===== src/rtl/instr_prefetch.sv =====
// instr_prefetch: sequential instruction fetch over a pipelined Wishbone master with a DEPTH-entry {pc, instr, err} FIFO.
// Define PREFETCH_STATS_EN to add the o_stat_fetched / o_stat_dropped statistics counters.
module instr_prefetch #(
    parameter logic [31:0] INIT_PC         = 32'h1000_0000,
    parameter int unsigned DEPTH           = 4,
    parameter int unsigned MAX_OUTSTANDING = 2
) (
    input  logic        i_clk,
    input  logic        i_rst,
    output logic        o_wb_cyc,
    output logic        o_wb_stb,
    output logic [31:0] o_wb_adr,
    input  logic        i_wb_stall,
    input  logic        i_wb_ack,
    input  logic        i_wb_err,
    input  logic [31:0] i_wb_dat,
    input  logic        i_redirect,
    input  logic [31:0] i_redirect_pc,
    output logic        o_valid,
    input  logic        i_ready,
    output logic [31:0] o_pc,
    output logic [31:0] o_instr,
    output logic        o_err
`ifdef PREFETCH_STATS_EN
    ,
    output logic [31:0] o_stat_fetched,
    output logic [31:0] o_stat_dropped
`endif
);

    localparam int unsigned CW = $clog2(DEPTH) + 1;
    localparam int unsigned AW = $clog2(DEPTH);
    localparam int unsigned EW = 65;

    // Architectural state
    logic [31:0] fetch_pc_q, fetch_pc_d;
    logic [31:0] resp_pc_q, resp_pc_d;
    logic [CW-1:0] count_q, count_d;
    logic [CW-1:0] outstanding_q, outstanding_d;
    logic [CW-1:0] drop_q, drop_d;
    logic halted_q, halted_d;
    logic [AW-1:0] wr_ptr_q, wr_ptr_d;
    logic [AW-1:0] rd_ptr_q, rd_ptr_d;
    logic [EW-1:0] fifo_mem_q [DEPTH];

    logic [31:0] redirect_pc_c;
    logic [CW:0] credit_used_c;
    logic resp_c;
    logic push_c;
    logic pop_c;
    logic stb_c;
    logic accept_c;
    logic [EW-1:0] head_c;
    logic unused_ok;

    assign unused_ok = ^i_redirect_pc[1:0];

    // Request issue and response classification
    always_comb begin
        redirect_pc_c = {i_redirect_pc[31:2], 2'b00};
        credit_used_c = {1'b0, count_q} + {1'b0, outstanding_q};
        resp_c        = (i_wb_ack | i_wb_err) & (outstanding_q != '0);
        push_c        = resp_c & (drop_q == '0) & ~i_redirect;
        pop_c         = o_valid & i_ready & ~i_redirect;
        stb_c         = ~i_rst & ~halted_q & ~i_redirect
                        & (outstanding_q < CW'(MAX_OUTSTANDING))
                        & (credit_used_c < (CW + 1)'(DEPTH));
        accept_c      = stb_c & ~i_wb_stall;
    end

    // Next-state logic
    always_comb begin
        fetch_pc_d    = fetch_pc_q;
        resp_pc_d     = resp_pc_q;
        count_d       = count_q;
        outstanding_d = outstanding_q + CW'(accept_c) - CW'(resp_c);
        drop_d        = drop_q;
        halted_d      = halted_q;
        wr_ptr_d      = wr_ptr_q;
        rd_ptr_d      = rd_ptr_q;

        if (accept_c) begin
            fetch_pc_d = fetch_pc_q + 32'd4;
        end
        if (push_c) begin
            resp_pc_d = resp_pc_q + 32'd4;
            wr_ptr_d  = wr_ptr_q + AW'(1);
            if (i_wb_err) begin
                halted_d = 1'b1;
            end
        end
        if (pop_c) begin
            rd_ptr_d = rd_ptr_q + AW'(1);
        end
        count_d = count_q + CW'(push_c) - CW'(pop_c);
        if (resp_c && (drop_q != '0)) begin
            drop_d = drop_q - CW'(1);
        end

        // Redirect: flush, restart, and mark every read still in flight as stale
        if (i_redirect) begin
            fetch_pc_d = redirect_pc_c;
            resp_pc_d  = redirect_pc_c;
            count_d    = '0;
            wr_ptr_d   = '0;
            rd_ptr_d   = '0;
            halted_d   = 1'b0;
            drop_d     = outstanding_q - CW'(resp_c);
        end
    end

    always_ff @(posedge i_clk) begin
        if (i_rst) begin
            fetch_pc_q    <= INIT_PC;
            resp_pc_q     <= INIT_PC;
            count_q       <= '0;
            outstanding_q <= '0;
            drop_q        <= '0;
            halted_q      <= 1'b0;
            wr_ptr_q      <= '0;
            rd_ptr_q      <= '0;
        end else begin
            fetch_pc_q    <= fetch_pc_d;
            resp_pc_q     <= resp_pc_d;
            count_q       <= count_d;
            outstanding_q <= outstanding_d;
            drop_q        <= drop_d;
            halted_q      <= halted_d;
            wr_ptr_q      <= wr_ptr_d;
            rd_ptr_q      <= rd_ptr_d;
        end
    end

    // FIFO storage needs no reset; contents are qualified by count_q
    always_ff @(posedge i_clk) begin
        if (push_c) begin
            fifo_mem_q[wr_ptr_q] <= {resp_pc_q, i_wb_dat, i_wb_err};
        end
    end

    assign head_c   = fifo_mem_q[rd_ptr_q];
    assign o_valid  = (count_q != '0);
    assign o_pc     = head_c[64:33];
    assign o_instr  = head_c[32:1];
    assign o_err    = head_c[0];
    assign o_wb_stb = stb_c;
    assign o_wb_adr = fetch_pc_q;
    assign o_wb_cyc = stb_c | (outstanding_q != '0);

`ifdef PREFETCH_STATS_EN
    logic [31:0] stat_fetched_q, stat_fetched_d;
    logic [31:0] stat_dropped_q, stat_dropped_d;

    // Dropped = discarded responses plus entries flushed by a redirect
    always_comb begin
        stat_fetched_d = stat_fetched_q + 32'(push_c);
        stat_dropped_d = stat_dropped_q + 32'(resp_c & ~push_c);
        if (i_redirect) begin
            stat_dropped_d = stat_dropped_d + 32'(count_q);
        end
    end

    always_ff @(posedge i_clk) begin
        if (i_rst) begin
            stat_fetched_q <= '0;
            stat_dropped_q <= '0;
        end else begin
            stat_fetched_q <= stat_fetched_d;
            stat_dropped_q <= stat_dropped_d;
        end
    end

    assign o_stat_fetched = stat_fetched_q;
    assign o_stat_dropped = stat_dropped_q;
`endif

    // The credit rule must keep pushes away from a full FIFO
    assert property (@(posedge i_clk) disable iff (i_rst) !(push_c && (count_q == CW'(DEPTH))));

endmodule

===== config.mk =====
export PLATFORM = asap7
export DESIGN_NAME = instr_prefetch
export DESIGN_NICKNAME = d
export VERILOG_FILES = /design/src/rtl/instr_prefetch.sv
export SDC_FILE = /design/constraint.sdc
export NUM_CORES = 1
export LEC_CHECK = 0
export ABC_AREA = 1
export BUFFER_PORTS_ARGS = -buffer_cell BUFx3_ASAP7_75t_R
export CAP_MARGIN = 15
export CELL_PAD_IN_SITES_DETAIL_PLACEMENT = 1
export CELL_PAD_IN_SITES_GLOBAL_PLACEMENT = 1
export CORE_UTILIZATION = 30
export CORNER = BC
export CTS_CLUSTER_DIAMETER = 40
export CTS_CLUSTER_SIZE = 30
export DETAILED_ROUTE_END_ITERATION = 8
export GPL_TIMING_DRIVEN = 0
export PLACE_DENSITY_LB_ADDON = 0.08
export SYNTH_ARGS = -nofsm -noshare
export SYNTH_HDL_FRONTEND = slang
export SYNTH_SLANG_ARGS = --single-unit

===== constraint.sdc =====
# times in ps, capacitances in fF
create_clock -name i_clk -period 300 [get_ports i_clk]
set_clock_uncertainty 5 [all_clocks]
set_input_delay 0 -clock i_clk [delete_from_list [all_inputs] [get_ports i_clk]]
set_output_delay 0 -clock i_clk [all_outputs]
set_load 3 [all_outputs]

[Word level (Yosys, flattened, before mapping)]
Memory sizes are Yosys's and may differ from the RTL's. A register that Yosys moved wholly into a read port is not among the register bits.
Cells that the tools add are included.
Word-level totals
  latch bits: 0
  memory bits (writable): 260
  flip-flop bits (word level): 78
  memories: 1
  memory bits (read-only): 0
Operators by class
  equal/unequal tests: 0
  magnitude comparators: 2
  reductions and logical operators: 10
  div/mod/pow operators: 0
  add/sub/neg operators: 11
  shift-type cells: 0
  $mul: 0
  bitwise logic cells: 16
  multiplexer cells: 10
Memory list
  fifo_mem_q: depth 4, bits a word 65, read ports 1, clocked after memory_dff 1, write ports 1, RTL line 44  | logic [EW-1:0] fifo_mem_q [DEPTH];
Operator list (count)
  32-bit 2-to-1 mux: 4
  32-bit by 3-bit adder with 32-bit output, second input constant: 2
  1-bit AND: 10
  3-bit nonzero test: 3
  3-bit by 1-bit subtractor with 3-bit output: 3
  3-bit by 1-bit adder with 3-bit output: 2
  3-bit 2-to-1 mux: 2
  2-bit nonzero test: 3
  2-bit by 1-bit adder with 2-bit output, second input constant: 2
  3-bit by 3-bit adder with 4-bit output: 1
  4-bit by 3-bit less-than comparator with 1-bit output, second input constant: 1
  2-bit 2-to-1 mux: 2
  1-bit NOT: 4
  3-bit zero test: 1
  3-bit by 2-bit less-than comparator with 1-bit output, second input constant: 1
  3-bit by 1-bit subtractor with 3-bit output, second input constant: 1
  1-bit 2-to-1 mux: 2
  1-bit OR: 2
  2-bit AND reduction: 1
  2-bit OR reduction: 1
  1-bit logical AND: 1

[Logic depth before layout (Yosys ltp)]
Gate-level depths: netlist of run 1.
  depth in word-level cells: 8
  mapped depth: 11
  mapped depth without buffers: 10

[Worst setup path before layout of run 1]
Ideal clock, no wire load.
  kind: flip-flop to flip-flop
  start: reg outstanding_q[1]
  end: reg count_q[2]
  slack: 65.3 ps
  required time: 279.9 ps
  arrival time: 214.6 ps
  period minus slack after synthesis: 234.7 ps
  stages on the path, launching flop included: 11
  cell sequence: DFFHQNx1 BUFx4f AND2x4 AOI21x1 NAND2x2 BUFx2 NAND2x1 FAx1 NAND2x1 AND2x2 OA21x2
On the way
  word-level cells in the longest chain between the ends: 6
RTL lines
  from (decl): RTL line 39  | logic [CW-1:0] outstanding_q, outstanding_d;
  from (signal assigned): RTL line 126  | outstanding_q <= outstanding_d;
  3-bit nonzero test: RTL line 62  | resp_c = (i_wb_ack | i_wb_err) & (outstanding_q != '0);
  1-bit AND: RTL line 62
  1-bit AND (2 in a row): RTL line 63  | push_c = resp_c & (drop_q == '0) & ~i_redirect;
  3-bit by 1-bit adder with 3-bit output: RTL line 95  | count_d = count_q + CW'(push_c) - CW'(pop_c);
  3-bit by 1-bit subtractor with 3-bit output: RTL line 95
  to (signal assigned): RTL line 125  | count_q <= count_d;
  to (decl): RTL line 38  | logic [CW-1:0] count_q, count_d;
Every way passes these cells.
A chain may end at the register's enable or synchronous reset.

[Worst setup path in the final report of run 1]
  start: reg outstanding_q[1]
  end: mem fifo_mem_q[2][32]
On the way
  word-level cells in the longest chain between the ends: 6
RTL lines
  3-bit nonzero test: RTL line 62
  1-bit AND: RTL line 62
  1-bit AND (2 in a row): RTL line 63
  1-bit 2-to-1 mux: RTL line 136  | if (push_c) begin
  1-bit 2-to-1 mux (implied by the code): RTL line 137  | fifo_mem_q[wr_ptr_q] <= {resp_pc_q, i_wb_dat, i_wb_err};
  to (decl): RTL line 44
Every way passes these cells.

==> key figures, run 1 <==
Run status
  • Status: complete, no violations

Die
  • IO Pins: 171
  • Core area: 795 um2
  • Die span in x: 30.3 um
  • Die H: 30.3 um
  • Die area: 920 um2
  • Row cnt: 104
  • Initial Util: 30.3%

STA
  • RSZ-0062 raised after global routing: no
  • Final Setup Violations: 0
  • Fin Setup TNS: 0 ps
  • Min Hold Slack: 3.09 ps
  • Slew headroom: 77.3%
  • Setup slack after layout: 23.2 ps
  • Clock period minus worst slack: 277 ps
  • Max Fclk: 3610 MHz
  • Final period utilization: 92.3%
  • Worst Tran Pin Value: 72.6 ps
  • Final Slew Violations: 0
  • Hold Fails Final Rpt: 0

Flow run
  • Max cap viols: 0

Synth
  • Yosys reg bits: 328
  • Cells after Synth: 1,907
  • Xor-xnor portion of the synthesized cell area: 1.40%
  • Distinct cells, synth: 33
  • Simple-Gate Fraction of Synth Area: 24.4%
  • Complex-gate fraction of the synthesized area: 28.4%
  • Avg Cell Area, Syn: 0.126 um2
  • Mapped Area: 241 um2
  • Yosys warns: 1
  • Top FF cell, synth: DFFHQNx1
  • Adder-cell share of the synthesized area: 0.0848%
  • Main combinational cell family by area after synthesis: compound AO/OA/AOI/OAI gates
  • Synth async-reset ratio: 0%
  • Post-synthesis sequential area ratio: 39.7%

Place
  • Placed cells: 2,334
  • Pre-CTS worst setup slack: 27.4 ps
  • HPWL Detailed: 4950 um
  • Post-DP Area: 263 um2
  • Port bufs: 163
  • GPL Wtd Cong: 0.550

Finish
  • # nets final: 2,570
  • Design Area, Final: 297 um2
  • Layout cell share with drive strength beyond 1: 42.9%
  • Area growth syn-to-layout: 23.4%
  • Fin cells: 2,759
  • Diodes inserted: 0
  • Finished Core Util: 37.4%

Route
  • Post-DRT Antenna Nets: 0
  • Initial drt markers: 146
  • Final wirelength: 6990 um
  • Via count: 18,402
  • DR DRC count: 0
  • Detailed Routing Iterations Pass 1: 4
  • Vias per std cell: 6.67
  • WL per Instance: 2.53 um

Setup path
  • CP Class: reg -> reg
  • CP max FO: 10
  • Worst endpoint data arrival time: 329 ps
  • CP Data Required Time: 352 ps
  • Crit path max-delay family: simple AND/OR/NAND/NOR gates
  • Slowest library cell on the worst path: DFFHQNx1
  • Crit. End Element: register
  • Max stage delay on crit path: 39 ps
  • Buf+Inv Stages, Crit Path: 4
  • Setup crit start kind: register
  • Critical-path cell list: BUFx4f > AND2x4 > AOI21x1 > NAND2x2 > NOR2x2 > NAND2x2 > BUFx4f > BUFx6f > OA21x2 > BUFx2

Clock network
  • Clock Path Buffers: 3
  • Root Buffer: BUFx8
  • Clock buffer count from CTS: 14
  • Clock-pin transition on the worst setup and hold timing paths: 26 ps
  • CTS sink cnt: 328
  • H-tree levels: 1
  • Clock latency on the worst-skew pair: 70 ps
  • TritonCTS clock tree: done

GRT
  • Vias in the first global route: 18,467
  • Largest net degree at the start of global routing: 31
  • First-pass GRT wire length: 10,500 um
  • GR Overflow Total: 0
  • Tot GR Track Use: 9.06%

Power and ir drop
  • Leakage: 197 nW
  • Pwr per Cell Area: 17,300 nW/um2
  • Power Total: 5.15 mW
  • Peak VDD IR: 5610 uV

Worst hold path
  • Type of the most critical hold path: in -> reg
## cells in the mapped netlist, types with 3 or more instances
master      n  area share (%)
OR3x1       5            0.18
INVx1      96             1.7
XNOR2x2     3            0.20
AND2x2     32             1.2
OA21x2    292              12
NOR3x1      4            0.27
NAND2x2     4            0.24
NAND3x1    20             1.3
OAI21x1    31             1.5
AOI21x1    89             4.3
DFFHQNx1  328              40
XOR2x2     18             1.2
BUFx2      91             2.8
NOR2x1    122             4.4
AND3x1      9            0.33
BUFx6f      5            0.30
AO21x1    271             9.8
BUFx4f      6            0.29
BUFx3      21            0.76
NAND2x1   442              16
NOR2x2      3            0.18
## power breakdown
group	switching, mW	total [mW]	internal, mW
combinational	0.806	1.85	1.04
sequential	0.202	2.33	2.13
clock	0.555	0.976	0.421
total	1.56	5.15	3.59
## cell type report
type | count | area (um2)
tie | 4 | 0.175
sequential | 328 | 95.6
timing repair buffer | 572 | 44.1
fill | 4911 | 497
buffer | 123 | 9.91
clock buffer | 16 | 4.49
tap | 261 | 7.61
inverter | 97 | 4.29
multi-input combinational | 1358 | 131
## final timing paths
path                             to               from  slack [ps]  cells past startpoint
setup reg to reg  fifo_mem_q[2][32]   outstanding_q[1]          23                     10
hold / removal     fifo_mem_q[0][5]        i_wb_dat[4]           3                      7
hold reg to reg   fifo_mem_q[0][36]  fifo_mem_q[0][36]          31                      1
setup / recovery  fifo_mem_q[2][32]   outstanding_q[1]          23                     10
## layout by cell type, fill, tap and decap left out, drive strengths merged
cell type	n
BUF	711
NAND2	446
DFFHQN	328
OA21	292
AO21	271
NOR2	125
INV	97
AOI21	89
AND2	33
OAI21	31
NAND3	20
XOR2	18
AND3	9
OR3	5
NOR3	4
TIELO	4
XNOR2	3
OR2	2
AOI211	2
AND4	2
OR4	1
AO22	1
AO31	1
OAI22	1
OA211	1
FA	1
## layer usage
metal	wire length [um]	track usage [%]	up-vias
M3	3620	20.3	513
M7	0	0	-
M4	287	1.45	95
M2	2960	20.4	10381
M6	0	0	0
M1	-	-	7413
M5	121	1.24	0
## tightest hold or removal path, cell delays in order
cell and delay (ps):
BUFx2 11, BUFx2 12, BUFx2 12, BUFx3 11, BUFx2 12, BUFx2 15
OA21x2 17
## kinds of logic (layout without fill, tap and decap cells)
| group | Yosys count | after routing |
|---|---|---|
| AND/OR/NAND/NOR | 647 | 647 |
| AO/OA/AOI/OAI | 689 | 689 |
| XOR/XNOR | 21 | 21 |
| adder cells (fa/ha/maj) | 1 | 1 |
| other | 1 | 4 |
| flip-flops | 328 | 328 |
| buffers and inverters | 220 | 808 |
## flip-flops by register name, summed over array words and instances, names as in the netlist, named ones only
| register | count |
|---|---|
| drop_q | 3 |
| fifo_mem_q | 252 |
| rd_ptr_q | 2 |
| outstanding_q | 3 |
| halted_q | 1 |
| count_q | 3 |
| o_wb_adr | 30 |
| wr_ptr_q | 2 |
| resp_pc_q | 30 |
## repair_timing
| action | CTS | global route |
|---|---|---|
| setup endpoints to repair | 10 | 59 |
| gates resized for setup | 1 | 2 |
| setup buffers | 0 | 0 |
| hold endpoints to repair | 208 | 4 |
| hold buffers | 406 | 3 |
(Power assumes the default switching activity.)
==> run 2, diff against run 1 <==
Settings changed: CORE_UTILIZATION 30 to 48.
==> run 2 against run 1 <==
Effect of this change:
- cell count down 4.7%
- non-clock buffer count down 33
- wire length down 6.1%
- utilization up 22 points
- sequential share of layout area up 0.58 points
- total power about the same
- worst setup slack worse by 5.8 ps
- cell area down 1.8%
- first-iteration DRC count up 87%
- combinational power about the same
- clock-buffer cell count unchanged
- global-route usage up 4.2 points
- critical path type is now reg -> out
- critical endpoint is now o_pc[21]
==> key figures, run 2 (synthesis gave the netlist of run 1 again) <==
Run status
  • Status: complete, no violations

Clock network
  • Clock latency on the worst-skew pair: 66 ps (-4 ps)
  • Clock buffer count from CTS: 14 (unchanged)
  • Clock Path Buffers: 3 (unchanged)
  • Clock-pin transition on the worst setup and hold timing paths: 17 ps (-9 ps)
  • H-tree levels: 1 (unchanged)
  • CTS sink cnt: 328 (unchanged)
  • # Post-CTS Setup Buffers: 0 (unchanged)
  • Root Buffer: BUFx8
  • TritonCTS clock tree: done

STA
  • Setup slack after layout: 17.4 ps (-5.79 ps)
  • Clock period minus worst slack: 283 ps (+5.79 ps)
  • Max Fclk: 3540 MHz (-2.1%)
  • Final period utilization: 94.2% (+1.9 points)
  • RSZ-0062 raised after global routing: no
  • Min Hold Slack: 2.88 ps (-0.207 ps)
  • Hold Fails Final Rpt: 0 (unchanged)
  • Fin Setup TNS: 0 ps (unchanged)
  • Slew headroom: 78.3% (+0.99 points)
  • Final Slew Violations: 0 (unchanged)
  • Final Setup Violations: 0 (unchanged)
  • Worst Tran Pin Value: 69.4 ps (-3.16 ps)

Setup path
  • Setup crit start kind: register
  • CP max FO: 10 (unchanged)
  • CP Data Required Time: 295 ps (-57 ps)
  • Critical R2R Launch: outstanding_q[1]
  • Crit. End Element: primary output
  • Worst endpoint data arrival time: 278 ps (-52 ps)
  • CP Class: reg -> out

Finish
  • Biggest register: fifo_mem_q
  • Diodes inserted: 0 (unchanged)
  • Design Area, Final: 292 um2 (-1.8%)
  • Finished Core Util: 59.0% (+22 points)
  • Reg area: 95.6 um2 (unchanged)
  • # nets final: 2,537 (-1.3%)
  • Most common cell after layout, fill and taps aside: BUFx2
  • Layout cell share with drive strength beyond 1: 42.1% (-0.81 points)
  • Area growth syn-to-layout: 21.2%
  • Fillers: 3,778 (-23%)
  • Number of flip-flops in the largest register: 252 (unchanged)
  • Most frequent cells in the layout: BUFx2 (467), NAND2x1 (442), DFFHQNx1 (328)
  • Fin cells: 2,629 (-4.7%)
  • Multi-input logic area: 131 um2 (unchanged)

Power and ir drop
  • Power Total: 5.15 mW (about the same)
  • Pwr per Cell Area: 17,700 nW/um2 (+1.8%)
  • Leakage: 195 nW (-1.1%)
  • Internal Power: 3.60 mW (+0.35%)
  • Net Sw Frac: 30.1% (-0.22 points)
  • Peak VDD IR: 6950 uV (+24%)
  • Reg power frac: 45.3% (about the same)
  • Clock Power Share: 18.5% (-0.4 points)
  • Switching power: 1.55 mW (-0.69%)
  • Logic pwr share: 36.3% (+0.4 points)

Route
  • Initial drt markers: 273 (+87%)
  • M2 Wirelength: 2470 um (-16%)
  • Top routing layer used: M5
  • Via count: 18,708 (+1.7%)
  • Vias per std cell: 7.12 (+6.7%)
  • M3 Wirelength: 3500 um (-3.3%)
  • Detailed Routing Iterations Pass 1: 3 (-1)
  • DR DRC count: 0 (unchanged)
  • Post-DRT Antenna Nets: 0 (unchanged)
  • WL per Instance: 2.50 um (-1.5%)
  • M4 wire length: 457 um (+59%)
  • Final wirelength: 6560 um (-6.1%)

GRT
  • First-pass GRT wire length: 10,100 um (-4.0%)
  • Largest net degree at the start of global routing: 31 (unchanged)
  • Vias in the first global route: 18,512 (+0.24%)
  • Tot GR Track Use: 13.3% (+4.2 points)
  • GR Overflow Total: 0 (unchanged)

Die
  • Core area: 495 um2 (-38%)
  • Initial Util: 48.6% (+18 points)
  • Die H: 24.4 um (-20%)
  • IO Pins: 171 (unchanged)
  • Row cnt: 82 (-21%)
  • Die span in x: 24.4 um (-20%)
  • Die area: 595 um2 (-35%)

Place
  • HPWL Detailed: 4400 um (-11%)
  • GPL Wtd Cong: 0.560 (+1.7%)
  • Post-DP Area: 260 um2 (-1.1%)
  • Placed cells: 2,237 (-4.2%)
  • Port bufs: 163 (unchanged)
  • Pre-CTS worst setup slack: 35.9 ps (+8.49 ps)

Flow run
  • Max cap viols: 0 (unchanged)

Worst hold path
  • Type of the most critical hold path: in -> reg
  • Worst hold start: i_redirect_pc[25]
[run 2: cell type report]
class	instances	area share (%)
plain buffers	123	3.39
clock buffers	16	1.54
inverters	97	1.46
multi-input cells	1358	44.9
flip-flops and latches	328	32.8
well taps	164	1.64
tie cells	4	0.0599
repair buffers	539	14.3
[run 2: timing repair]
action                                 4_1_cts  5_1_grt
endpoints found under the hold margin      208        0
hold buffers                               376        0
gates resized for setup                      0        1
setup endpoints to repair                    0       17
[run 2: worst paths after layout]
check | slack [ps] | endpoint | depth (start not counted)
hold reg to reg | 32 | fifo_mem_q[0][63] | 1
setup / recovery | 17 | o_pc[21] | 7
setup reg to reg | 21 | o_wb_adr[19] | 12
hold / removal | 3 | o_wb_adr[25] | 8
[run 2: per-layer routing]
metal | up-vias | GRT usage, %
M5 | 0 | 1.78
M4 | 124 | 2.26
M6 | 0 | 0
M7 | - | 0
M3 | 782 | 30.7
M1 | 7347 | -
M2 | 10455 | 28.9
[run 2: power groups by stage]
stage               clock [mW]  combinational (mW)  sequential (mW)
floorplan                    0                1.30             2.38
global placement             0                1.71             2.39
detailed placement           0                1.72             2.40
CTS                      0.962                1.87             2.34
global route             0.999                1.95             2.35
finish                   0.952                1.87             2.33
[run 2: critical path: stages, from the launching register on]
cell and delay (ps):
DFFHQNx1 37, BUFx2 26, INVx1 38, BUFx2 35, AO21x1 20, AO21x1 17
NAND2x1 12, BUFx3 16
==> run 3, diff against run 2 <==
Settings changed: CORE_ASPECT_RATIO set to 0.7, CORE_UTILIZATION 48 to 40, PLACE_DENSITY set to 0.8, PLACE_DENSITY_LB_ADDON 0.08 to unset.
==> run 3 against run 2 <==
Effect of this change:
- global-route usage decreased by 1.7 points
- largest cell class unchanged
- largest power group unchanged
- hold slack got worse by 2.4 ps
- clock-buffer cell count is the same
- worst setup slack better by 8.5 ps
- highest routed layer unchanged
- non-clock buffer count is 3 lower
- total power grew 0.49%
- sequential share of layout area fell by 0.054 points
- sequential power barely moved
- critical path depth did not move
- die area is 19% higher
- critical endpoint is now o_pc[10]
- register-to-register slack improved by 6 ps
==> key figures, run 3 (synthesis gave the netlist of run 1 again) <==
Setup path
  • Critical R2R Launch: outstanding_q[1]
  • Setup crit start kind: register
  • Most common cell on crit path: BUFx2
  • Reg2Reg Depth: 10 (-2)
  • CP max FO: 10 (unchanged)
  • Slowest library cell on the worst path: DFFHQNx1
  • Worst endpoint data arrival time: 269 ps (-8 ps)
  • Critical-path cell list: BUFx2 > INVx2 > BUFx2 > BUFx2 > AO21x1 > NAND2x1 > BUFx3
  • Max stage delay on crit path: 36 ps (about the same)
  • Crit. End Element: primary output
  • CP Data Required Time: 295 ps (about the same)
  • CP Class: reg -> out

Route
  • Post-DRT Antenna Nets: 0 (unchanged)
  • WL per Instance: 2.58 um (+3.4%)
  • Via count: 19,396 (+3.7%)
  • Initial drt markers: 247 (-9.5%)
  • Detailed Routing Iterations Pass 1: 4 (+1)
  • Vias per std cell: 7.32 (+2.9%)
  • DR DRC count: 0 (unchanged)
  • Final wirelength: 6840 um (+4.3%)

Finish
  • Number of flip-flops in the largest register: 252 (unchanged)
  • Multi-input logic area: 131 um2 (unchanged)
  • Diodes inserted: 0 (unchanged)
  • Design Area, Final: 292 um2 (+0.16%)
  • # nets final: 2,534 (-0.12%)
  • Reg area: 95.6 um2 (unchanged)
  • Layout cell share with drive strength beyond 1: 42.0% (-0.071 points)
  • Most frequent cells in the layout: BUFx2 (464), NAND2x1 (442), DFFHQNx1 (328)
  • Area growth syn-to-layout: 21.4%
  • Fillers: 4,041 (+7.0%)
  • Most common cell after layout, fill and taps aside: BUFx2
  • Biggest register: fifo_mem_q

STA
  • Fin Setup TNS: 0 ps (unchanged)
  • Clock period minus worst slack: 274 ps (-8.45 ps)
  • Final Setup Violations: 0 (unchanged)
  • Final period utilization: 91.4% (-2.8 points)
  • Min Hold Slack: 0.518 ps (-2.36 ps)
  • Slew headroom: 77.1% (-1.3 points)
  • RSZ-0062 raised after global routing: no
  • Setup slack after layout: 25.9 ps (+8.45 ps)
  • Final Slew Violations: 0 (unchanged)
  • Hold Fails Final Rpt: 0 (unchanged)
  • Worst Tran Pin Value: 73.4 ps (+4.01 ps)
  • Max Fclk: 3650 MHz (+3.1%)

Die
  • IO Pins: 171 (unchanged)
  • Die H: 22.5 um (-7.7%)
  • Initial Util: 40.6% (-8.0 points)
  • Core area: 593 um2 (+20%)
  • Die area: 706 um2 (+19%)
  • Row cnt: 75 (-8.5%)
  • Die span in x: 31.3 um (+28%)

Clock network
  • CTS sink cnt: 328 (unchanged)
  • Clock-pin transition on the worst setup and hold timing paths: 26 ps (+9 ps)
  • H-tree levels: 1 (unchanged)
  • Clock buffer count from CTS: 14 (unchanged)
  • TritonCTS clock tree: done
  • Clock latency on the worst-skew pair: 67 ps (about the same)
  • Clock Path Buffers: 3 (unchanged)
  • Root Buffer: BUFx8

Place
  • GPL Wtd Cong: 0.581 (+3.8%)
  • Port bufs: 163 (unchanged)
  • Pre-CTS worst setup slack: 40.7 ps (+4.82 ps)
  • HPWL Detailed: 4660 um (+5.9%)
  • Post-DP Area: 261 um2 (+0.27%)

GRT
  • Layer carrying the most global-route usage: M2
  • Largest net degree at the start of global routing: 31 (unchanged)
  • GR Util M3: 24.0% (-6.6 points)
  • Vias in the first global route: 18,879 (+2.0%)
  • M4 Use GR: 2.25% (-0.014 points)
  • Grt M2 use: 27.9% (-1.1 points)
  • First-pass GRT wire length: 10,300 um (+2.4%)
  • Tot GR Track Use: 11.5% (-1.7 points)
  • GR Overflow Total: 0 (unchanged)

Worst hold path
  • Hold Path Stages: 6 (-2)
  • Worst hold start: i_wb_err
  • Type of the most critical hold path: in -> reg

Power and ir drop
  • Internal Power: 3.60 mW (-0.19%)
  • Switching power: 1.58 mW (+2.1%)
  • Leakage: 195 nW (about the same)
  • Net Sw Frac: 30.6% (+0.47 points)
  • Clock Power Share: 18.5% (about the same)
  • Logic pwr share: 36.4% (about the same)
  • Pwr per Cell Area: 17,700 nW/um2 (+0.33%)
  • Peak VDD IR: 9360 uV (+35%)
  • Reg power frac: 45.1% (-0.2 points)

Run status
  • Status: complete, no violations

Flow run
  • Max cap viols: 0 (unchanged)
run 3: metrics by stage:
stage | util [%] | power (mW) | std cells
floorplan | - | 3.67 | 1910
global placement | 44.0 | 4.11 | 2261
detailed placement | 44.0 | 4.13 | 2261
CTS | 49.3 | 5.17 | 2650
global route | 49.3 | 5.31 | 2650
finish | 49.3 | 5.18 | 2650
run 3: final timing paths:
check / slack (ps) / endpoint
min reg2reg: 31 / fifo_mem_q[0][63]
min: 0.5 / fifo_mem_q[1][0]
max: 26 / o_pc[10]
max reg2reg: 27 / fifo_mem_q[2][25]
run 3: metal layers:
layer / wire length, um / part of all wire (%)
M4: 635 / 9.3
M7: 0 / 0
M2: 2710 / 40
M5: 191 / 2.8
M6: 0 / 0
M3: 3300 / 48
run 3: worst max-delay path: cells and delay by family, from the launching register on:
kind,cells,cell delay [ps]
AO/OA/AOI/OAI,1,21
AND/OR/NAND/NOR,1,14
flip-flops,1,36
buffers and inverters,5,124
run 3: cell type report:
class	count	share of cell area, %
Timing Repair Buffer	536	14.2
Inverter	97	1.46
Tie cell	4	0.0599
Buffer	123	3.39
Sequential cell	328	32.7
Clock buffer	16	1.54
Multi-Input combinational cell	1358	44.8
Tap cell	188	1.88
run 3: power groups by stage:
stage               sequential (mW)  clock [mW]  combinational, mW
floorplan                      2.38           0               1.30
global placement               2.39           0               1.72
detailed placement             2.40           0               1.74
CTS                            2.34       0.960               1.88
global route                   2.35       0.998               1.96
finish                         2.34       0.960               1.88
run 3: repair_timing:
item | in CTS | in global routing
resized for setup | 0 | 1
setup buffers | 0 | 0
hold buffers | 373 | 0
hold endpoints to repair | 208 | 0
endpoints found under the setup margin | 0 | 9
